Note: the PDK is modified. The flow below ran on IHP SG13G2 with a modified .lib file, in which the cells' delays, pin capacitances and power were randomly rescaled. The results are therefore not those of the original IHP SG13G2. The other PDK files (.lef, .gds, wire RC) are unchanged.

## src/rtl/lpt_peripheral.sv

```systemverilog
// Centronics parallel-port peripheral: strobe/ack/busy handshake into a first-word
// fall-through FIFO. Define LPT_PERIPHERAL_GLITCH_FILTER_EN to add a 3-sample strobe filter.
module lpt_peripheral #(
    parameter int FIFO_DEPTH = 16,
    parameter int ACK_CYCLES = 250
) (
    input  logic                          clk,
    input  logic                          reset,
    input  logic                          lpt_strobe_n,
    input  logic [7:0]                    lpt_data,
    input  logic                          lpt_init_n,
    input  logic                          paper_out,
    input  logic                          online,
    output logic                          lpt_ack_n,
    output logic                          lpt_busy,
    output logic                          lpt_pout,
    output logic                          lpt_sel,
    output logic [7:0]                    rd_data,
    output logic                          rd_valid,
    input  logic                          rd_ready,
    output logic [$clog2(FIFO_DEPTH):0]   fifo_level,
    output logic                          overflow,
    input  logic                          overflow_clr
);

    localparam int AW = $clog2(FIFO_DEPTH);
    localparam int CW = (ACK_CYCLES > 1) ? $clog2(ACK_CYCLES) : 1;
    localparam logic [AW:0]   PTR_ONE  = (AW+1)'(1);
    localparam logic [AW:0]   DEPTH_C  = (AW+1)'(FIFO_DEPTH);
    localparam logic [CW-1:0] CNT_ONE  = CW'(1);
    localparam logic [CW-1:0] CNT_LOAD = CW'(ACK_CYCLES - 1);

    typedef enum logic [1:0] {
        ST_IDLE    = 2'd0,
        ST_ACK     = 2'd1,
        ST_RELEASE = 2'd2
    } state_t;

    logic          strobe_s1_r, strobe_s2_r;
    logic          init_s1_r, init_s2_r;
    logic          pout_s1_r, sel_s1_r;
    logic [7:0]    data_s1_r, data_s2_r;
    logic          strobe_level_s, strobe_prev_r, strobe_fall_s;
    state_t        state_r;
    logic [CW-1:0] ack_cnt_r;
    logic [AW:0]   wr_ptr_r, rd_ptr_r, count_r;
    logic [7:0]    mem_r [FIFO_DEPTH];
    logic          full_s, pop_s, push_s, accept_s, drop_s;

    // Two-flop synchronisers for all host/local asynchronous inputs
    always_ff @(posedge clk or posedge reset) begin
        if (reset) begin
            strobe_s1_r <= 1'b1;
            strobe_s2_r <= 1'b1;
            init_s1_r   <= 1'b1;
            init_s2_r   <= 1'b1;
            pout_s1_r   <= 1'b0;
            lpt_pout    <= 1'b0;
            sel_s1_r    <= 1'b0;
            lpt_sel     <= 1'b0;
            data_s1_r   <= 8'h00;
            data_s2_r   <= 8'h00;
        end else begin
            strobe_s1_r <= lpt_strobe_n;
            strobe_s2_r <= strobe_s1_r;
            init_s1_r   <= lpt_init_n;
            init_s2_r   <= init_s1_r;
            pout_s1_r   <= paper_out;
            lpt_pout    <= pout_s1_r;
            sel_s1_r    <= online;
            lpt_sel     <= sel_s1_r;
            data_s1_r   <= lpt_data;
            data_s2_r   <= data_s1_r;
        end
    end

`ifdef LPT_PERIPHERAL_GLITCH_FILTER_EN
    logic [1:0] strobe_hist_r;

    // History of the two previous synchronised strobe samples
    always_ff @(posedge clk or posedge reset) begin
        if (reset) begin
            strobe_hist_r <= 2'b11;
        end else begin
            strobe_hist_r <= {strobe_hist_r[0], strobe_s2_r};
        end
    end

    // Level only follows the strobe once three consecutive samples agree
    always_comb begin
        strobe_level_s = strobe_prev_r;
        if ((strobe_hist_r[0] == strobe_s2_r) && (strobe_hist_r[1] == strobe_s2_r)) begin
            strobe_level_s = strobe_s2_r;
        end else begin
            strobe_level_s = strobe_prev_r;
        end
    end
`else
    // Unfiltered strobe level
    always_comb begin
        strobe_level_s = strobe_s2_r;
    end
`endif

    // Previous strobe level for fall detection
    always_ff @(posedge clk or posedge reset) begin
        if (reset) begin
            strobe_prev_r <= 1'b1;
        end else begin
            strobe_prev_r <= strobe_level_s;
        end
    end

    assign strobe_fall_s = strobe_prev_r & ~strobe_level_s;
    assign full_s        = (count_r == DEPTH_C);
    assign rd_valid      = (count_r != {(AW+1){1'b0}});
    assign pop_s         = rd_valid & rd_ready;
    assign push_s        = (state_r == ST_IDLE) & strobe_fall_s & init_s2_r;
    // A full FIFO still takes the byte when the consumer pops in the same cycle
    assign accept_s      = push_s & (~full_s | pop_s);
    assign drop_s        = push_s & full_s & ~pop_s;
    assign rd_data       = mem_r[rd_ptr_r[AW-1:0]];
    assign fifo_level    = count_r;

    // Handshake FSM with registered ack/busy; init overrides everything
    always_ff @(posedge clk or posedge reset) begin
        if (reset) begin
            state_r   <= ST_IDLE;
            lpt_ack_n <= 1'b1;
            lpt_busy  <= 1'b0;
            ack_cnt_r <= {CW{1'b0}};
        end else if (!init_s2_r) begin
            state_r   <= ST_IDLE;
            lpt_ack_n <= 1'b1;
            lpt_busy  <= 1'b1;
            ack_cnt_r <= {CW{1'b0}};
        end else begin
            case (state_r)
                ST_IDLE: begin
                    if (strobe_fall_s) begin
                        state_r   <= ST_ACK;
                        lpt_ack_n <= 1'b0;
                        lpt_busy  <= 1'b1;
                        ack_cnt_r <= CNT_LOAD;
                    end else begin
                        lpt_busy  <= full_s;
                    end
                end
                ST_ACK: begin
                    lpt_busy <= 1'b1;
                    if (ack_cnt_r == {CW{1'b0}}) begin
                        lpt_ack_n <= 1'b1;
                        state_r   <= ST_RELEASE;
                    end else begin
                        ack_cnt_r <= ack_cnt_r - CNT_ONE;
                    end
                end
                ST_RELEASE: begin
                    if (strobe_level_s) begin
                        state_r  <= ST_IDLE;
                        lpt_busy <= full_s;
                    end else begin
                        lpt_busy <= 1'b1;
                    end
                end
                default: begin
                    state_r   <= ST_IDLE;
                    lpt_ack_n <= 1'b1;
                    lpt_busy  <= 1'b1;
                end
            endcase
        end
    end

    // FIFO pointers and occupancy; init flushes the buffer
    always_ff @(posedge clk or posedge reset) begin
        if (reset) begin
            wr_ptr_r <= {(AW+1){1'b0}};
            rd_ptr_r <= {(AW+1){1'b0}};
            count_r  <= {(AW+1){1'b0}};
        end else if (!init_s2_r) begin
            wr_ptr_r <= {(AW+1){1'b0}};
            rd_ptr_r <= {(AW+1){1'b0}};
            count_r  <= {(AW+1){1'b0}};
        end else begin
            if (accept_s) begin
                wr_ptr_r <= wr_ptr_r + PTR_ONE;
            end
            if (pop_s) begin
                rd_ptr_r <= rd_ptr_r + PTR_ONE;
            end
            if (accept_s && !pop_s) begin
                count_r <= count_r + PTR_ONE;
            end else if (pop_s && !accept_s) begin
                count_r <= count_r - PTR_ONE;
            end else begin
                count_r <= count_r;
            end
        end
    end

    // FIFO storage
    always_ff @(posedge clk) begin
        if (accept_s) begin
            mem_r[wr_ptr_r[AW-1:0]] <= data_s2_r;
        end
    end

    // Sticky overflow; a drop in the clearing cycle wins
    always_ff @(posedge clk or posedge reset) begin
        if (reset) begin
            overflow <= 1'b0;
        end else if (drop_s) begin
            overflow <= 1'b1;
        end else if (overflow_clr) begin
            overflow <= 1'b0;
        end else begin
            overflow <= overflow;
        end
    end

endmodule

```

## config.mk

```make
export PLATFORM = ihp-sg13g2
export DESIGN_NAME = lpt_peripheral
export DESIGN_NICKNAME = d
export VERILOG_FILES = /design/src/rtl/lpt_peripheral.sv
export SDC_FILE = /design/constraint.sdc
export NUM_CORES = 1
export LEC_CHECK = 0
export BUFFER_PORTS_ARGS = -buffer_cell sg13g2_buf_2
export CAP_MARGIN = 20
export CORE_MARGIN = 24
export CORE_UTILIZATION = 25
export CTS_BUF_LIST = sg13g2_buf_4 sg13g2_buf_8
export CTS_CLUSTER_DIAMETER = 120
export CTS_CLUSTER_SIZE = 4
export DETAILED_ROUTE_END_ITERATION = 8
export LIB_FILES = /design/modified/sg13g2_stdcell_typ_1p20V_25C.lib
export PLACE_DENSITY = 0.51
export SLEW_MARGIN = 20
export SYNTH_ARGS = -nofsm -noshare
export SYNTH_HDL_FRONTEND = slang
export SYNTH_SLANG_ARGS = --single-unit
export TNS_END_PERCENT = 30
```

## constraint.sdc

```tcl
create_clock -name clk -period 2 [get_ports clk]
set_input_delay 0.3 -clock clk [delete_from_list [all_inputs] [get_ports clk]]
set_output_delay 0.3 -clock clk [all_outputs]
set_load 0.01 [all_outputs]
```

## ihp-sg13g2_excerpts/config.mk

```make
# Some lines of ihp-sg13g2/config.mk
# A value set with ?= is a default, which the design's own settings replace.
export DONT_USE_CELLS += \
sg13g2_lgcp_1 \
sg13g2_sighold \
sg13g2_slgcp_1 \
sg13g2_dfrbp_2
export IO_PLACER_V ?= Metal2
export IO_PLACER_H ?= Metal3
export MIN_ROUTING_LAYER    ?= Metal2
export MAX_ROUTING_LAYER    ?= Metal5
```

## ihp-sg13g2_excerpts/tech.lef

```lef
# Some lines of ihp-sg13g2/lef/sg13g2_tech.lef
LAYER Metal2
  TYPE ROUTING ;
  DIRECTION VERTICAL ;
  PITCH 0.48 ;
  WIDTH 0.20 ;
END Metal2
LAYER Metal3
  TYPE ROUTING ;
  DIRECTION HORIZONTAL ;
  PITCH 0.42 ;
  WIDTH 0.20 ;
END Metal3
LAYER Metal4
  TYPE ROUTING ;
  DIRECTION VERTICAL ;
  PITCH 0.48 ;
  WIDTH 0.20 ;
END Metal4
LAYER Metal5
  TYPE ROUTING ;
  DIRECTION HORIZONTAL ;
  PITCH 0.42 ;
  WIDTH 0.20 ;
END Metal5
# Some lines of ihp-sg13g2/lef/sg13g2_stdcell.lef
SITE CoreSite
  CLASS CORE ;
  SIZE 0.48 BY 3.78 ;
END CoreSite
```

## ihp-sg13g2_excerpts/setRC.tcl

```tcl
# Some lines of ihp-sg13g2/setRC.tcl
# Resistance in kohm and capacitance in pF, per um of wire. Final timing uses extracted values instead.
set_layer_rc -layer Metal2 -resistance 2.53519E-03 -capacitance 1.69121E-04
set_layer_rc -layer Metal3 -resistance 1.54329E-03 -capacitance 1.82832E-04
set_layer_rc -layer Metal4 -resistance 6.31424E-04 -capacitance 1.66454E-04
set_layer_rc -layer Metal5 -resistance 6.84051E-04 -capacitance 8.57431E-05
set_wire_rc -signal -resistance 2.07259E-03 -capacitance 1.73072E-04
set_wire_rc -clock -resistance 2.48603E-03 -capacitance 1.44812E-04
```

## ihp-sg13g2_excerpts/modified/cells.lib

```liberty
/* modified .lib: these are not the original PDK's values */
/* Excerpt of the modified library that the flow read. Cells: for some kinds of gate, the type with
   the most instances after synthesis (run 1). Some cells of the worst setup path after layout (run
   1) are included. Delay tables are given for some arcs of that path, cut to the rows and columns
   near its slews and loads. Where several tables fit an arc's edges, the slowest sets its delay;
   tables that set no delay on this path are left out. Further tables are examples, with their first
   few index points only. Everything else is left out. */
/* /design/modified/sg13g2_stdcell_typ_1p20V_25C.lib (modified) */
library (sg13g2_stdcell_typ_1p20V_25C) {
  delay_model : table_lookup;
  capacitive_load_unit (1,pf);
  leakage_power_unit : "1pW";
  time_unit : "1ns";
  voltage_unit : "1V";
  input_threshold_pct_fall : 50;
  input_threshold_pct_rise : 50;
  nom_voltage : 1.2;
  output_threshold_pct_fall : 50;
  output_threshold_pct_rise : 50;
  slew_lower_threshold_pct_fall : 20;
  slew_lower_threshold_pct_rise : 20;
  slew_upper_threshold_pct_fall : 80;
  slew_upper_threshold_pct_rise : 80;
  power_lut_template (POWER_7x7ds1) {
    variable_1 : input_transition_time;
    variable_2 : total_output_net_capacitance;
  }
  lu_table_template (TIMING_DELAY_7x7ds1) {
    variable_1 : input_net_transition;
    variable_2 : total_output_net_capacitance;
  }
  power_lut_template (passive_POWER_7x1ds1) {
    variable_1 : input_transition_time;
  }
  cell (sg13g2_a21oi_1) {
    area : 9.072;
    cell_leakage_power : 210.638;
    pin (Y) {
      direction : "output";
      function : "!((A1*A2)+B1)";
      max_capacitance : 0.3;
      timing () {
        related_pin : "A1";
        timing_sense : negative_unate;
        timing_type : combinational;
        cell_rise (TIMING_DELAY_7x7ds1) {
          index_1 ("0.0186, 0.0966");
          index_2 ("0.001, 0.0234");
          values ( \
            "0.0426883, 0.16262", \
            "0.0661095, 0.192157" \
          );
        }
      }
    }
    pin (A1) {
      direction : "input";
      capacitance : 0.00379754;
    }
    pin (A2) {
      direction : "input";
      capacitance : 0.00384236;
    }
    pin (B1) {
      direction : "input";
      capacitance : 0.00362665;
    }
  }
  cell (sg13g2_and2_1) {
    area : 9.072;
    cell_leakage_power : 217.424;
    pin (X) {
      direction : "output";
      function : "(A*B)";
      max_capacitance : 0.3;
      timing () {
        related_pin : "A";
        timing_sense : positive_unate;
        timing_type : combinational;
        cell_rise (TIMING_DELAY_7x7ds1) {
          index_1 ("0.0186, 0.0966, 0.174");
          index_2 ("0.001, 0.0234");
          values ( \
            "0.0669605, 0.136433", \
            "0.0994721, 0.169927", \
            "0.120807, 0.192097" \
          );
        }
      }
    }
    pin (A) {
      direction : "input";
      capacitance : 0.00368671;
    }
    pin (B) {
      direction : "input";
      capacitance : 0.00367737;
    }
  }
  cell (sg13g2_buf_1) {
    area : 7.2576;
    cell_leakage_power : 174.301;
    pin (X) {
      direction : "output";
      function : "A";
      max_capacitance : 0.3;
      internal_power () {
        related_pin : "A";
        rise_power (POWER_7x7ds1) {
          index_1 ("0.0186, 0.0966");
          index_2 ("0.001, 0.0234, 0.039");
          values ( \
            "0.00554299, 0.00594069, 0.00593047", \
            "0.00527976, 0.00560574, 0.00568023" \
          );
        }
      }
    }
    pin (A) {
      direction : "input";
      capacitance : 0.00237656;
    }
  }
  cell (sg13g2_buf_2) {
    area : 9.072;
    pin (X) {
      direction : "output";
      function : "A";
      max_capacitance : 0.6;
      timing () {
        related_pin : "A";
        timing_sense : positive_unate;
        timing_type : combinational;
        cell_rise (TIMING_DELAY_7x7ds1) {
          index_1 ("0.174, 0.3294, 0.6408");
          index_2 ("0.0468, 0.078, 0.1296");
          values ( \
            "0.165673, 0.203765, 0.266397", \
            "0.199854, 0.237326, 0.299592", \
            "0.250342, 0.28742, 0.349064" \
          );
        }
        cell_fall (TIMING_DELAY_7x7ds1) {
          index_1 ("0.0186, 0.0966");
          index_2 ("0.001, 0.0468");
          values ( \
            "0.0531115, 0.106634", \
            "0.084676, 0.13933" \
          );
        }
      }
    }
    pin (A) {
      direction : "input";
      capacitance : 0.00275022;
    }
  }
  cell (sg13g2_dfrbpq_1) {
    area : 48.9888;
    cell_leakage_power : 515.621;
    pin (Q) {
      direction : "output";
      function : "IQ";
      max_capacitance : 0.3;
      timing () {
        related_pin : "CLK";
        timing_sense : non_unate;
        timing_type : rising_edge;
        cell_rise (TIMING_DELAY_7x7ds1) {
          index_1 ("0.0186, 0.0966");
          index_2 ("0.0234, 0.039, 0.0648");
          values ( \
            "0.192754, 0.230439, 0.292966", \
            "0.225941, 0.263727, 0.325942" \
          );
        }
      }
    }
    pin (CLK) {
      direction : "input";
      capacitance : 0.00288047;
      internal_power () {
        rise_power (passive_POWER_7x1ds1) {
          index_1 ("0.0186, 0.0966, 0.174");
          values ( \
            "0.0166807, 0.0160974, 0.0161372" \
          );
        }
      }
    }
    pin (D) {
      direction : "input";
      capacitance : 0.0014764;
    }
    pin (RESET_B) {
      direction : "input";
      capacitance : 0.00529013;
    }
    ff (IQ,IQN) {
      clear : "RESET_B'";
      clocked_on : "CLK";
      next_state : "D";
    }
  }
  cell (sg13g2_inv_1) {
    area : 5.4432;
    cell_leakage_power : 69.9336;
    pin (Y) {
      direction : "output";
      function : "!(A)";
      max_capacitance : 0.3;
      timing () {
        related_pin : "A";
        timing_sense : negative_unate;
        timing_type : combinational;
        cell_rise (TIMING_DELAY_7x7ds1) {
          index_1 ("0.0186, 0.0966, 0.174");
          index_2 ("0.001, 0.0234");
          values ( \
            "0.0195365, 0.0806521", \
            "0.0378417, 0.12101", \
            "0.0469863, 0.152978" \
          );
        }
      }
    }
    pin (A) {
      direction : "input";
      capacitance : 0.00295347;
    }
  }
  cell (sg13g2_mux2_1) {
    area : 18.144;
    cell_leakage_power : 335.021;
    pin (X) {
      direction : "output";
      function : "(!S*A0)+(S*A1)";
      max_capacitance : 0.3;
      internal_power () {
        related_pin : "S";
        rise_power (POWER_7x7ds1) {
          index_1 ("0.0186, 0.0966, 0.174");
          index_2 ("0.001, 0.0234");
          values ( \
            "0.0107106, 0.0111597", \
            "0.0106028, 0.0110291", \
            "0.010566, 0.0109088" \
          );
        }
      }
    }
    pin (A0) {
      direction : "input";
      capacitance : 0.00342008;
    }
    pin (A1) {
      direction : "input";
      capacitance : 0.00354807;
    }
    pin (S) {
      direction : "input";
      capacitance : 0.00621188;
    }
  }
  cell (sg13g2_mux4_1) {
    area : 38.1024;
    pin (X) {
      direction : "output";
      function : "(A0*(!S0*!S1))+(A1*(S0*!S1))+(A2*(!S0*S1))+(A3*(S0*S1))";
      max_capacitance : 0.3;
      timing () {
        related_pin : "A2";
        timing_sense : positive_unate;
        timing_type : combinational;
        cell_fall (TIMING_DELAY_7x7ds1) {
          index_1 ("0.0186, 0.0966, 0.174");
          index_2 ("0.001, 0.0234");
          values ( \
            "0.11722, 0.173144", \
            "0.139262, 0.195193", \
            "0.156725, 0.212797" \
          );
        }
      }
      timing () {
        related_pin : "S0";
        timing_sense : negative_unate;
        timing_type : combinational;
        when : "(A2 * !A3 * S1)";
        cell_fall (TIMING_DELAY_7x7ds1) {
          index_1 ("0.0966, 0.174, 0.3294");
          index_2 ("0.001, 0.0234, 0.039");
          values ( \
            "0.161755, 0.217509, 0.24534", \
            "0.179183, 0.234876, 0.262404", \
            "0.204825, 0.260387, 0.287803" \
          );
        }
      }
    }
    pin (A0) {
      direction : "input";
      capacitance : 0.00342235;
    }
    pin (A1) {
      direction : "input";
      capacitance : 0.00339448;
    }
    pin (A2) {
      direction : "input";
      capacitance : 0.00342069;
    }
    pin (A3) {
      direction : "input";
      capacitance : 0.00349666;
    }
    pin (S0) {
      direction : "input";
      capacitance : 0.010146;
    }
    pin (S1) {
      direction : "input";
      capacitance : 0.0061722;
    }
  }
  cell (sg13g2_nand2_1) {
    area : 7.2576;
    cell_leakage_power : 163.304;
    pin (Y) {
      direction : "output";
      function : "!(A*B)";
      max_capacitance : 0.3;
      timing () {
        related_pin : "A";
        timing_sense : negative_unate;
        timing_type : combinational;
        cell_rise (TIMING_DELAY_7x7ds1) {
          index_1 ("0.0186, 0.0966, 0.174");
          index_2 ("0.001, 0.0234");
          values ( \
            "0.027716, 0.10597", \
            "0.0533208, 0.158006", \
            "0.0660987, 0.199236" \
          );
        }
      }
    }
    pin (A) {
      direction : "input";
      capacitance : 0.00395372;
    }
    pin (B) {
      direction : "input";
      capacitance : 0.00408002;
    }
  }
  cell (sg13g2_nor2_1) {
    area : 7.2576;
    cell_leakage_power : 121.068;
    pin (Y) {
      direction : "output";
      function : "!(A+B)";
      max_capacitance : 0.3;
      timing () {
        related_pin : "A";
        timing_sense : negative_unate;
        timing_type : combinational;
        cell_rise (TIMING_DELAY_7x7ds1) {
          index_1 ("0.0186, 0.0966");
          index_2 ("0.001, 0.0234");
          values ( \
            "0.0327194, 0.134875", \
            "0.0511763, 0.159151" \
          );
        }
      }
    }
    pin (A) {
      direction : "input";
      capacitance : 0.00316231;
    }
    pin (B) {
      direction : "input";
      capacitance : 0.00303582;
    }
  }
  cell (sg13g2_o21ai_1) {
    area : 9.072;
    cell_leakage_power : 191.226;
    pin (Y) {
      direction : "output";
      function : "!((A1+A2)*B1)";
      max_capacitance : 0.3;
      timing () {
        related_pin : "A1";
        timing_sense : negative_unate;
        timing_type : combinational;
        cell_rise (TIMING_DELAY_7x7ds1) {
          index_1 ("0.0186, 0.0966");
          index_2 ("0.001, 0.0234, 0.039");
          values ( \
            "0.0755309, 0.252699, 0.374012", \
            "0.107744, 0.289316, 0.410949" \
          );
        }
      }
    }
    pin (A1) {
      direction : "input";
      capacitance : 0.00472017;
    }
    pin (A2) {
      direction : "input";
      capacitance : 0.00467684;
    }
    pin (B1) {
      direction : "input";
      capacitance : 0.00449348;
    }
  }
  cell (sg13g2_or2_1) {
    area : 9.072;
    cell_leakage_power : 136.725;
    pin (X) {
      direction : "output";
      function : "(A+B)";
      max_capacitance : 0.3;
      timing () {
        related_pin : "A";
        timing_sense : positive_unate;
        timing_type : combinational;
        cell_rise (TIMING_DELAY_7x7ds1) {
          index_1 ("0.0186, 0.0966");
          index_2 ("0.001, 0.0234, 0.039");
          values ( \
            "0.0586214, 0.127235, 0.172405", \
            "0.0972716, 0.166429, 0.211655" \
          );
        }
      }
    }
    pin (A) {
      direction : "input";
      capacitance : 0.00259219;
    }
    pin (B) {
      direction : "input";
      capacitance : 0.00241198;
    }
  }
  cell (sg13g2_tiehi) {
    area : 7.2576;
    cell_leakage_power : 114.971;
    pin (L_HI) {
      direction : "output";
      function : "1";
    }
  }
  cell (sg13g2_xnor2_1) {
    area : 14.5152;
    cell_leakage_power : 216.191;
    pin (Y) {
      direction : "output";
      function : "!(A^B)";
      max_capacitance : 0.3;
      timing () {
        related_pin : "A";
        timing_sense : non_unate;
        timing_type : combinational;
        cell_rise (TIMING_DELAY_7x7ds1) {
          index_1 ("0.0186, 0.0966");
          index_2 ("0.001, 0.0234");
          values ( \
            "0.0609236, 0.208785", \
            "0.0917703, 0.244813" \
          );
        }
      }
    }
    pin (A) {
      direction : "input";
      capacitance : 0.00579044;
    }
    pin (B) {
      direction : "input";
      capacitance : 0.00524096;
    }
  }
}
```

(results with the modified .lib)
; ---- Word-level counts from Yosys, hierarchy flattened
; Memories as Yosys holds them, arrays and structs flattened.
; Index checks and enable logic that the tools add are counted.
; Widths: inputs -> output; s select.
[op_classes]
n_mux = 28
shifts = 0
bitwise = 11
div = 0
n_eq_ne = 12
n_reduce_logical = 11
addsub = 5
order_cmp = 0
mul = 0
[ops]
columns = cell, count
row1 = $mux 5, 7
row2 = $mux 8, 3
row3 = $pmux 8 s2, 1
row4 = $add 5x1->5 const B, 3
row5 = $ne 3x3->1 const B, 4
row6 = $mux 1, 10
row7 = $reduce_and 3->1, 3
row8 = $logic_not 8->1, 1
row9 = $mux 2, 4
row10 = $sub 8x1->8 const B, 1
row11 = $and 1x1->1, 7
row12 = $ne 3x1->1 const B, 2
row13 = $pmux 2 s3, 1
row14 = $eq 5x5->1 const B, 1
row15 = $reduce_bool 5->1, 1
row16 = $sub 5x1->5 const B, 1
row17 = $ne 2x1->1 const B, 2
row18 = $not 1->1, 3
row19 = $pmux 1 s3, 1
row20 = $eq 2x1->1 const B, 1
row21 = $eq 2x2->1 const B, 1
row22 = $logic_and 1x1->1, 2
row23 = $logic_not 1->1, 2
row24 = $logic_not 2->1, 1
row25 = other kinds (4), 4
[word_totals]
output_inout_bits = 19
romBits = 0
latchBits = 0
mem_count = 1
mem_bits_rw = 128
inputBits = 16
register_bits = 53
elab_cells = 87
[memory_table]
columns = name, words, word_bits, rd, rd_ports_with_merged_regs, wr, line_no
row1 = mem_r, 16, 8, 1, 0, 1, 47  ; logic [7:0] mem_r [FIFO_DEPTH];

; ---- Depth between registers and ports, before layout
; Gate-level depths: netlist (run 1).
[logic_depth]
depth_word = 10
mapped_depth = 8
mapped_depth_nobuf = 5

; ---- Worst setup path before layout (run 1)
; OpenSTA, ideal clock, no wires.
[synth_path]
path_type = register to output
start = reg rd_ptr_r[0]
end = out rd_data[5]
n_path_buf = 3
arrival_ns = 1.262
t_required_ns = 1.700
path_slack_ns = 0.438
path_stages_with_launch = 6
path_cell_list = dfrbpq_1 > buf_1 > buf_2 > buf_2 > mux4_1 > mux4_1
[synth_via]
elab_chain_len = 1
[synth_rtl]
columns = item, line_no
row1 = start: declaration, 46  ; logic [AW:0] wr_ptr_r, rd_ptr_r, count_r;
row2 = start signal: assignment, 179  ; rd_ptr_r <= {(AW+1){1'b0}};
row3 = start signal: assignment, 183  ; rd_ptr_r <= {(AW+1){1'b0}};
row4 = start signal: assignment, 190  ; rd_ptr_r <= rd_ptr_r + PTR_ONE;
row5 = $mem_v2 16x8, --
row6 = end: declaration, 18  ; output logic [7:0] rd_data,
; No other way between the ends.

; ---- Final worst setup path (run 1)
; Ends and elaborated chain as after synthesis.

; ---- Cells and area after synthesis (run 1), for the excerpt's cell types
[synth_cells_by_type]
columns = lib_cell, count, total_area_um2
row1 = dfrbpq_1, 179, 8769.0
row2 = mux2_1, 137, 2485.7
row3 = mux4_1, 36, 1371.7
row4 = buf_1, 33, 239.5
row5 = nor2_1, 25, 181.4
row6 = nand2_1, 18, 130.6
row7 = buf_2, 17, 154.2
row8 = o21ai_1, 17, 154.2
row9 = inv_1, 14, 76.2
row10 = a21oi_1, 12, 108.9
row11 = and2_1, 5, 45.4
row12 = xnor2_1, 3, 43.5
row13 = or2_1, 2, 18.1
row14 = tiehi, 1, 7.3
row15 = types not in the excerpt (17), 72, 781.8
row16 = total, 571, 14567.6

; ---- Worst setup path after layout (run 1), arc by arc
; Extracted parasitics: loads include the wires, and delays are computed at the effective capacitance, not at the whole load.
[layout_path_start]
path_type = register to output
launch_clock_arrival_ns = 0.2615
[layout_path_arcs]
columns = lib_cell, pins, edge_in_out, wire_delay_in_ns, input_slew_ns, fanout, load_pF, arc_delay_ns
row1 = dfrbpq_1, CLK to Q, rise to rise, 0.0000, 0.0231, 8, 0.0635, 0.2907
row2 = buf_2, A to X, rise to rise, 0.0019, 0.2273, 8, 0.1027, 0.2434
row3 = buf_2, A to X, rise to rise, 0.0032, 0.1871, 8, 0.1272, 0.2643
row4 = mux4_1, S0 to X, rise to fall, 0.0029, 0.2297, 1, 0.0091, 0.2084
row5 = mux4_1, A2 to X, fall to fall, 0.0001, 0.0403, 1, 0.0117, 0.1500
row6 = buf_2, A to X, fall to fall, 0.0002, 0.0457, 1, 0.0136, 0.0788
[layout_path_end]
arrival_ns = 1.5057
t_required_ns = 1.7000
path_slack_ns = 0.1943

(results with the modified .lib)
==> results of run 1 <==
cell usage after synthesis:
| cell | n |
|---|---|
| nand4_1 | 6 |
| dfrbpq_1 | 179 |
| nand2b_1 | 7 |
| nand2_2 | 2 |
| and2_1 | 5 |
| nor4_1 | 6 |
| nor2_1 | 25 |
| buf_4 | 2 |
| buf_8 | 2 |
| tiehi | 1 |
| inv_1 | 14 |
| mux2_1 | 137 |
| nor2b_1 | 12 |
| nor3_1 | 6 |
| and3_1 | 1 |
| o21ai_1 | 17 |
| or2_1 | 2 |
| xor2_1 | 3 |
| a22oi_1 | 5 |
| or3_1 | 1 |
| xnor2_1 | 3 |
| buf_2 | 17 |
| a21oi_1 | 12 |
| or4_1 | 1 |
| buf_1 | 33 |
| nand2_1 | 18 |
| and4_1 | 1 |
| nand3_1 | 14 |
| a21o_1 | 2 |
| nor4_2 | 1 |
| mux4_1 | 36 |
worst reg2reg max path: stages, from the launching register on:
cell and delay (ns):
dfrbpq_1 0.19, nand2b_1 0.14, nor4_1 0.27, nand3_1 0.45
nand2b_1 0.21, buf_1 0.22, mux2_1 0.13
cells by family after synthesis:
group	share of synthesized area (%)
AOI/OAI and AO/OA	2.35
xor gates and xnor gates	0.598
buffers and inverters	3.75
DFF	60.2
muxes	26.5
other	0.0498
and+or+nand+nor	6.58
through the flow:
stage	power, mW	util, %	hold WS [ns]
final	11.9	29.7	0.114
after global routing	12.2	29.7	0.0653
after CTS	12.0	29.7	0.0805
after detailed placement	9.14	27.6	0.160
after global placement	9.14	27.6	0.159
after floorplan	8.83	-	0.159
worst max path at each step:
stage                        start           to  slack, ns  cells after the start
floorplan              rd_ptr_r[0]   rd_data[5]       0.44                      5
global placement    strobe_level_s  mem_r[3][2]       0.31                      6
detailed placement  strobe_level_s  mem_r[3][2]       0.30                      6
CTS                    rd_ptr_r[0]   rd_data[5]       0.13                      5
global route           rd_ptr_r[0]   rd_data[5]       0.04                      5
finish                 rd_ptr_r[0]   rd_data[5]       0.19                      5
state kept, by name, indices dropped and copies added (netlist names), 2 cells and up:
signal,count
fifo_level,5
ack_cnt_r,8
data_s1_r,8
data_s2_r,8
rd_ptr_r,4
wr_ptr_r,4
mem_r,128
state_r,2
report_power, final:
group / total [mW] / internal [mW] / switching [mW]
sequential: 7.74 / 7.64 / 0.0960
combinational: 1.33 / 0.811 / 0.519
clock: 2.85 / 1.77 / 1.08
routing by layer:
layer | vias up | GRT usage, % | share of wire [%]
Metal5 | - | 0 | 0
Metal2 | 2128 | 8.91 | 53
Metal1 | 2549 | - | -
Metal4 | 0 | 0.0764 | 0.77
Metal3 | 27 | 6.67 | 47
layout make-up:
cell class                      instances  share of cell area, %
Clock buffer                           49                   6.78
Clock inverter                         13                  0.415
Inverter                               14                  0.447
Multi-Input combinational cell        323                   30.8
Sequential cell                       179                   51.4
Tie cell                              128                   5.45
Timing Repair Buffer                   99                   4.69
==> results.sh, run 1 <==
export IMPL_synth_top_cell_area_share_pct=60.2
export IMPL_reg2reg_from="strobe_level_s"
export IMPL_status="finished with violations"
export IMPL_r2r_slack_ns=0.30
export IMPL_dieArea_um2=83700
export IMPL_die_y_um=289
export IMPL_min_period_over_period_pct=90.3
export IMPL_ys_seq_area_share_pct=60.2
export IMPL_cap_viol_max_count=0
export IMPL_place_inst=743
export IMPL_clock_skew_ns=0.00802
export IMPL_drt_pass1_iterations=4
export IMPL_path_buf_inv=3
export IMPL_layout_drive_gt1_share_pct=11.3
export IMPL_tns_ns=0
export IMPL_grt_usage_pct=3.86
export IMPL_multi_input_area_um2=5250
export IMPL_drc=0
export IMPL_place_area_um2=15800
export IMPL_powerDensity_nw_per_um2=699
export IMPL_layout_commonest_cell="dfrbpq_1"
export IMPL_post_drt_wl_per_cell_um=29.6
export IMPL_r2r_end="mem_r[3][3]"
export IMPL_setup_viol=0
export IMPL_row_count=63
export IMPL_io_buffers=34
export IMPL_wl_metal4_um=184
export IMPL_die_w_um=289
export IMPL_final_area_um2=17000
export IMPL_violations="max-fanout violations"
export IMPL_fin_cells=805
export IMPL_cts_tree="built"
export IMPL_path_max_fanout=8
export IMPL_arrival_ns=1.51
export IMPL_max_vdd_ir_drop_mv=7.94
export IMPL_gp_congestion=0.459
export IMPL_core_um2=57400
export IMPL_max_slew_margin_rel_pct=84.3
export IMPL_cts_path_max_buffers=3
export IMPL_leakage_nw=5020
export IMPL_wl_metal3_um=11100
export IMPL_fanout_violations=1
export IMPL_dpl_hpwl_um=17100
export IMPL_metal2Wirelength_um=12500
export IMPL_ant_nets=0
export IMPL_cts_hold_buf=0
export IMPL_min_period_ns=1.81
export IMPL_cts_setup_buffers=0
export IMPL_yosys_warnings=1
export IMPL_routed_via_density=5.84
export IMPL_clk_pin_slew_ns=0.02
export IMPL_synth_area_top_cells="dfrbpq_1 60%, mux2_1 17%, mux4_1 9.4%"
export IMPL_cpMaxStageDelayCell="dfrbpq_1"
export IMPL_yosysTopAreaCell="dfrbpq_1"
export IMPL_hold_path_class="in -> reg"
export IMPL_rsz0062_at_grt="no"
export IMPL_grt_max_degree=17
export IMPL_diodes=0
export IMPL_cts_inserted_buffers=49
export IMPL_synth_area_per_cell_um2=25.5
export IMPL_grt_pass1_wl_um=37200
export IMPL_htree_num_levels=5
export IMPL_cp_start_kind="flop"
export IMPL_finalHoldViolations=0
export IMPL_area_delta_synth_final_pct=17.0
export IMPL_seq_area_um2=8770
export IMPL_fmax_mhz=554
export IMPL_netlist_area_um2=14600
export IMPL_ctsResizeCount=0
export IMPL_synth_cell_types=31
export IMPL_criticalPathCategory="reg -> out"
export IMPL_rr_worst_depth=6
export IMPL_place_ws_ns=0.296
export IMPL_clock_latency_ns=0.27
export IMPL_endpoint_kind="output pin"
export IMPL_tightest_slew_ns=0.393
export IMPL_critical_path_required_ns=1.70
export IMPL_syn_inst=571
export IMPL_nNetsFinal=810
export IMPL_cpPeakStageDelay_ns=0.29
export IMPL_fill_cells=3741
export IMPL_crit_family="buffers and inverters"
export IMPL_n_tap_cell=0
export IMPL_wirelength_um=23800
export IMPL_synth_seq_cells=179
export IMPL_hold_depth=1
export IMPL_globalRoute_totalOverflow=0
export IMPL_grt_pass1_vias=5303
export IMPL_min_to="sel_s1_r"
export IMPL_crit_path_frequent_cell="buf_2"
export IMPL_ios=35
export IMPL_clockRootBuffer="buf_8"
export IMPL_hp_start="online"
export IMPL_antenna_found_initial=0
export IMPL_maxSlewViolCount=0
export IMPL_crit_chain="buf_2 > buf_2 > mux4_1 > mux4_1 > buf_2"
export IMPL_drt_iter0_markers=224
export IMPL_timing_final_ws_setup_ns=0.194
export IMPL_vias=4704
export IMPL_initial_core_util_pct=25.4
export IMPL_clock_sinks=179
export IMPL_final_cell_mix="179 x dfrbpq_1, 137 x mux2_1, 128 x tiehi"
(Power assumes the default switching activity.)
==> run 2: changes to the inputs <==
- ABC_AREA: unset -> 1
- CORE_UTILIZATION: 25 -> 60
- PLACE_DENSITY: 0.51 -> 0.92
(results with the modified .lib)
==> run 2 against run 1 <==
Against the previous run:
- the run still ends with max-fanout violations unresolved
- setup slack worse by 0.026 ns
- core utilization grew 42 points
- total power is 1.6% higher
- flip-flop and latch count did not move
- synthesized cell count increased by 61%
- clock power hardly changed
- clock skew down 0.0025 ns
- area after synthesis rose by 2.5%
- first-iteration DRC count grew 90%
- critical path depth up 4
- critical path type unchanged
==> results.sh, run 2 <==
export IMPL_yosys_most_used_dff="dfrbpq_1"
export IMPL_row_count=41
export IMPL_rsz0062_at_grt="no"
export IMPL_fill_cells=1020
export IMPL_worst_hold_slack_ns=0.111
export IMPL_multi_input_area_um2=5180
export IMPL_core_um2=24400
export IMPL_cpPeakStageDelay_ns=0.25
export IMPL_powerDensity_nw_per_um2=689
export IMPL_maxSlewViolCount=0
export IMPL_crit_path_frequent_cell="inv_1"
export IMPL_cts_tree="built"
export IMPL_area_delta_synth_final_pct=17.6
export IMPL_synth_cell_types=27
export IMPL_diodes=0
export IMPL_vias=6920
export IMPL_synth_compound_area_share_pct=13.7
export IMPL_synth_area_per_cell_um2=16.3
export IMPL_netlist_area_um2=14900
export IMPL_antenna_found_initial=0
export IMPL_fanout_violations=1
export IMPL_ios=35
export IMPL_layout_commonest_cell="nor2_1"
export IMPL_clock_skew_ns=0.00552
export IMPL_yosysTopAreaCell="dfrbpq_1"
export IMPL_synthXorXnorAreaFrac_pct=0.194
export IMPL_crit_family="buffers and inverters"
export IMPL_synth_most_common_cell="nor2_1"
export IMPL_synth_commonest_cells="227 x nor2_1, 179 x a21oi_1, 179 x dfrbpq_1"
export IMPL_routed_via_density=5.89
export IMPL_globalRoute_totalOverflow=0
export IMPL_drc=0
export IMPL_tns_ns=0
export IMPL_min_period_ns=1.83
export IMPL_fin_cells=1174
export IMPL_gp_congestion=0.482
export IMPL_syn_inst=918
export IMPL_final_cell_mix="226 x nor2_1, 179 x a21oi_1, 179 x dfrbpq_1"
export IMPL_leakage_nw=944
export IMPL_cp_start_kind="flop"
export IMPL_final_util_pct=72.0
export IMPL_violations="max-fanout violations"
export IMPL_nNetsFinal=1179
export IMPL_synth_comb_area_leader="simple AND/OR/NAND/NOR gates"
export IMPL_clockRootBuffer="buf_8"
export IMPL_drt_pass1_iterations=4
export IMPL_p_sw_mw=2.03
export IMPL_grt_use_metal4_pct=0.251
export IMPL_clk_pin_slew_ns=0.02
export IMPL_die_w_um=206
export IMPL_min_period_over_period_pct=91.6
export IMPL_n_tap_cell=0
export IMPL_dpl_hpwl_um=20200
export IMPL_grt_pass1_vias=6753
export IMPL_crit_chain="inv_1 > nor2_1 > inv_1 > buf_1 > nor2b_1 > nor4_1 > a21oi_1 > a21o_1 > buf_2"
export IMPL_grt_usage_pct=8.97
export IMPL_clkPwrFrac_pct=23.6
export IMPL_tightest_slew_ns=0.303
export IMPL_post_drt_wl_per_cell_um=23.8
export IMPL_grt_pass1_wl_um=44500
export IMPL_place_inst=1112
export IMPL_hold_path_class="in -> reg"
export IMPL_max_vdd_ir_drop_mv=6.28
export IMPL_setup_viol=0
export IMPL_clock_sinks=179
export IMPL_finalHoldViolations=0
export IMPL_arrival_ns=1.53
export IMPL_cap_viol_max_count=0
export IMPL_synth_area_top_cells="dfrbpq_1 59%, nor2_1 11%, a21oi_1 11%"
export IMPL_cpMaxStageDelayCell="nor2_1"
export IMPL_synth_area_mux_share_pct=0.364
export IMPL_seq_area_um2=8770
export IMPL_path_max_fanout=8
export IMPL_clock_latency_ns=0.26
export IMPL_grt_use_metal3_pct=12.8
export IMPL_initial_core_util_pct=61.2
export IMPL_cts_inserted_buffers=49
export IMPL_criticalPathCategory="reg -> out"
export IMPL_die_y_um=206
export IMPL_grt_most_used_layer="Metal2"
export IMPL_max_slew_margin_rel_pct=87.9
export IMPL_endpoint_kind="output pin"
export IMPL_largest_reg_flops=128
export IMPL_path_buf_inv=4
export IMPL_cts_path_max_buffers=3
export IMPL_fmax_mhz=546
export IMPL_cts_setup_buffers=0
export IMPL_io_buffers=34
export IMPL_p_comb_share_pct=11.1
export IMPL_critical_path_required_ns=1.70
export IMPL_yosys_area_share_simple_pct=20.4
export IMPL_ys_seq_area_share_pct=58.7
export IMPL_status="finished with violations"
export IMPL_switching_share_pct=16.8
export IMPL_ant_nets=0
export IMPL_seq_power_share_pct=65.3
export IMPL_dieArea_um2=42300
export IMPL_metal2_usage_pct=24.1
export IMPL_layout_drive_gt1_share_pct=10.7
export IMPL_wirelength_um=27900
export IMPL_synth_top_cell_area_share_pct=58.7
export IMPL_yosys_warnings=1
export IMPL_drt_iter0_markers=426
export IMPL_grt_max_degree=17
export IMPL_synth_seq_cells=179
export IMPL_htree_num_levels=5
export IMPL_p_int_mw=10.1
run 2: cell count changes in the layout (fill, tap and decap cells not counted), sizes merged, moves of 11 or more:
cell    previous run  this run
a21oi             12       181
a221oi             0        13
buf              148       165
inv               27       114
mux2             137         3
mux4              36         0
nand2             20         9
nand3             14         0
nor2              25       251
nor2b             12        37
nor3               6        60
run 2: path summary, 6_finish.rpt:
check / from / endpoint / slack (ns) / depth (start not counted)
setup / recovery: rd_ptr_r[1] / rd_data[0] / 0.17 / 9
hold / removal: lpt_data[0] / data_s1_r[0] / 0.11 / 1
setup reg to reg: init_s2_r / mem_r[1][3] / 0.47 / 15
hold reg to reg: data_s1_r[3] / data_s2_r[3] / 0.16 / 0
max in group asynchronous: reset / strobe_s1_r / 1.20 / 4
min in group asynchronous: reset / ack_cnt_r[2] / 0.37 / 2
run 2: layer usage:
| layer | wire length (um) | vias up |
|---|---|---|
| Metal1 | - | 3513 |
| Metal2 | 15100 | 3144 |
| Metal3 | 11200 | 263 |
| Metal4 | 1540 | 0 |
| Metal5 | 0 | - |
run 2: cells by family (layout without fill, tap and decap cells):
family | count (synthesis) | count (layout)
other | 1 | 128
muxes | 3 | 3
and+or+nand+nor | 369 | 369
xor gates and xnor gates | 2 | 2
buffers and inverters | 150 | 279
DFF | 179 | 179
AOI/OAI and AO/OA | 214 | 214
run 2: area by class of cell:
class                      count  share of cell area (%)
clock buffer                  49                    6.58
clock inverter                13                   0.403
tie                          128                    5.29
multi-input combinational    588                    29.5
inverter                     101                    3.20
sequential                   179                    49.9
timing repair buffer         116                    5.14
run 2: power by group through the flow:
stage,registers (mW),logic (mW),clock network [mW]
3_5_place_dp,7.94,1.31,0
4_1_cts,7.90,1.33,2.87
6_report,7.90,1.34,2.86
5_1_grt,7.92,1.49,3.02
2_1_floorplan,7.90,0.946,0
3_3_place_gp,7.93,1.27,0
run 2: timing repair:
item,CTS,global route
setup endpoints to repair,0,2
gates resized for setup,0,1
hold buffers,0,0
run 2: worst register-to-register path, delay by kind of cell (launching register included):
family          cells  stage delay [ns]
compound gates      1             0.06
buf+inv             6             0.54
flops               1             0.21
simple gates        8             0.61
run 2: stage by stage:
stage	instance area, um2	setup slack (ns)	power [mW]
6_report	17600	0.168	12.1
5_1_grt	17600	0.0549	12.4
4_1_cts	17600	0.131	12.1
3_5_place_dp	16300	0.429	9.25
3_3_place_gp	16300	0.493	9.20
2_1_floorplan	15900	0.659	8.84
==> run 3: changes to the inputs <==
- HOLD_SLACK_MARGIN: unset -> 0.12
- SLEW_MARGIN: 20 -> 15
(results with the modified .lib)
==> run 3 against run 2 <==
Against the previous run:
- sequential power about the same
- flip-flop and latch count unchanged
- the flow still finishes with violations (max-fanout violations)
- non-clock buffer count up 12
- die area unchanged
- global-route usage up 0.13 points
- first-iteration DRC count down 16%
- hold slack better by 0.054 ns
- maximum frequency about the same
- register-to-register slack about the same
==> results.sh, run 3 (synthesis results as in run 2) <==
export IMPL_status="finished with violations"
export IMPL_violations="max-fanout violations"
export IMPL_clk_pin_slew_ns=0.02
export IMPL_r2r_slack_ns=0.47
export IMPL_arrival_ns=1.53
export IMPL_antenna_found_initial=0
export IMPL_endpoint_kind="output pin"
export IMPL_cts_inserted_buffers=49
export IMPL_nNetsFinal=1191
export IMPL_seq_area_um2=8770
export IMPL_globalRoute_totalOverflow=0
export IMPL_max_slew_margin_rel_pct=87.9
export IMPL_grt_pass1_vias=6816
export IMPL_multi_input_area_um2=5180
export IMPL_clockRootBuffer="buf_8"
export IMPL_grt_pass1_wl_um=45000
export IMPL_post_drt_wl_per_cell_um=23.9
export IMPL_tns_ns=0
export IMPL_routed_via_density=5.92
export IMPL_reg2reg_from="init_s2_r"
export IMPL_hold_path_class="reg -> reg"
export IMPL_drt_pass1_iterations=5
export IMPL_gp_congestion=0.482
export IMPL_setup_viol=0
export IMPL_diodes=0
export IMPL_drt_iter0_markers=358
export IMPL_finalHoldViolations=0
export IMPL_row_count=41
export IMPL_worst_hold_slack_ns=0.165
export IMPL_vias=7023
export IMPL_grt_max_degree=17
export IMPL_rsz0062_at_grt="no"
export IMPL_clock_skew_ns=0.00549
export IMPL_max_vdd_ir_drop_mv=5.69
export IMPL_final_area_um2=17800
export IMPL_clock_sinks=179
export IMPL_ios=35
export IMPL_powerDensity_nw_per_um2=682
export IMPL_n_tap_cell=0
export IMPL_cts_path_max_buffers=3
export IMPL_fill_cells=996
export IMPL_r2r_end="mem_r[1][3]"
export IMPL_die_w_um=206
export IMPL_initial_core_util_pct=61.2
export IMPL_critical_path_required_ns=1.70
export IMPL_cts_setup_buffers=0
export IMPL_place_area_um2=16300
export IMPL_dieArea_um2=42300
export IMPL_layout_commonest_cell="nor2_1"
export IMPL_fanout_violations=1
export IMPL_wirelength_um=28300
export IMPL_cp_start_kind="flop"
export IMPL_rr_worst_depth=15
export IMPL_p_comb_share_pct=11.2
export IMPL_htree_num_levels=5
export IMPL_hp_start="data_s1_r[3]"
export IMPL_largest_reg_flops=128
export IMPL_final_util_pct=72.8
export IMPL_clkPwrFrac_pct=23.6
export IMPL_min_period_over_period_pct=91.6
export IMPL_min_period_ns=1.83
export IMPL_switching_share_pct=16.8
export IMPL_hold_depth=0
export IMPL_final_cell_mix="226 x nor2_1, 179 x a21oi_1, 179 x dfrbpq_1"
export IMPL_grt_usage_pct=9.10
export IMPL_criticalPathCategory="reg -> out"
export IMPL_drc=0
export IMPL_core_um2=24400
export IMPL_tightest_slew_ns=0.302
export IMPL_leakage_nw=932
export IMPL_seq_power_share_pct=65.2
export IMPL_p_int_mw=10.1
export IMPL_dpl_hpwl_um=20200
export IMPL_io_buffers=34
export IMPL_p_sw_mw=2.03
export IMPL_clock_latency_ns=0.26
export IMPL_min_to="data_s2_r[3]"
export IMPL_path_max_fanout=8
export IMPL_cts_tree="built"
export IMPL_area_delta_synth_final_pct=19.0
export IMPL_cap_viol_max_count=0
export IMPL_ant_nets=0
export IMPL_fmax_mhz=546
export IMPL_layout_drive_gt1_share_pct=10.6
export IMPL_maxSlewViolCount=0
export IMPL_die_y_um=206
-- run 3: changes by cell type in the layout (fill, tap and decap cells not counted) --
cell and delta:
dlygate4sd3_1 +12
-- run 3: worst max-delay path by stage --
stage                      from      endpoint  slack (ns)  cells after the start
floorplan                 reset  ack_cnt_r[0]        0.66                      1
global placement    rd_ptr_r[0]    rd_data[0]        0.49                     10
detailed placement  rd_ptr_r[0]    rd_data[0]        0.43                      9
CTS                 rd_ptr_r[0]    rd_data[0]        0.13                      9
global route        rd_ptr_r[1]    rd_data[0]        0.05                      9
finish              rd_ptr_r[1]    rd_data[0]        0.17                      9
-- run 3: final cells by class --
type | instances | share of cell area [%]
clock buffer | 49 | 6.51
clock inverter | 13 | 0.398
inverter | 101 | 3.17
multi-input combinational | 588 | 29.1
sequential | 179 | 49.4
tie | 128 | 5.23
timing repair buffer | 128 | 6.19
-- run 3: routing by layer --
layer / track usage [%] / up-vias / routed length, um
Metal5: 0 / - / 26
Metal4: 0.304 / 2 / 1580
Metal3: 12.9 / 289 / 11300
Metal2: 24.6 / 3194 / 15500
Metal1: - / 3538 / -
-- run 3: worst max-delay path, stage by stage (launching register included) --
cell and delay [ns]:
dfrbpq_1 0.21, inv_1 0.09, nor2_1 0.25, inv_1 0.20, buf_1 0.14, nor2b_1 0.06, nor4_1 0.05, a21oi_1 0.07
a21o_1 0.12, buf_2 0.08
-- run 3: stage by stage --
step	cells	total power, mW	worst slack [ns]
3_3_place_gp	1112	9.20	0.493
2_1_floorplan	1045	8.84	0.659
5_1_grt	1186	12.4	0.0549
4_1_cts	1185	12.1	0.131
3_5_place_dp	1112	9.25	0.429
6_report	1186	12.1	0.168
-- run 3: power by group through the flow --
stage	Clock (mW)	Combinational, mW	Sequential [mW]
global route	3.02	1.50	7.92
floorplan	0	0.946	7.90
CTS	2.87	1.35	7.90
finish	2.86	1.36	7.90
global placement	0	1.27	7.93
detailed placement	0	1.31	7.94
-- run 3: what timing repair did --
item                                    in CTS  in global routing
hold buffers                                11                  1
hold endpoints to repair                    11                  1
endpoints found under the setup margin       0                  2
resized for setup                            0                  1
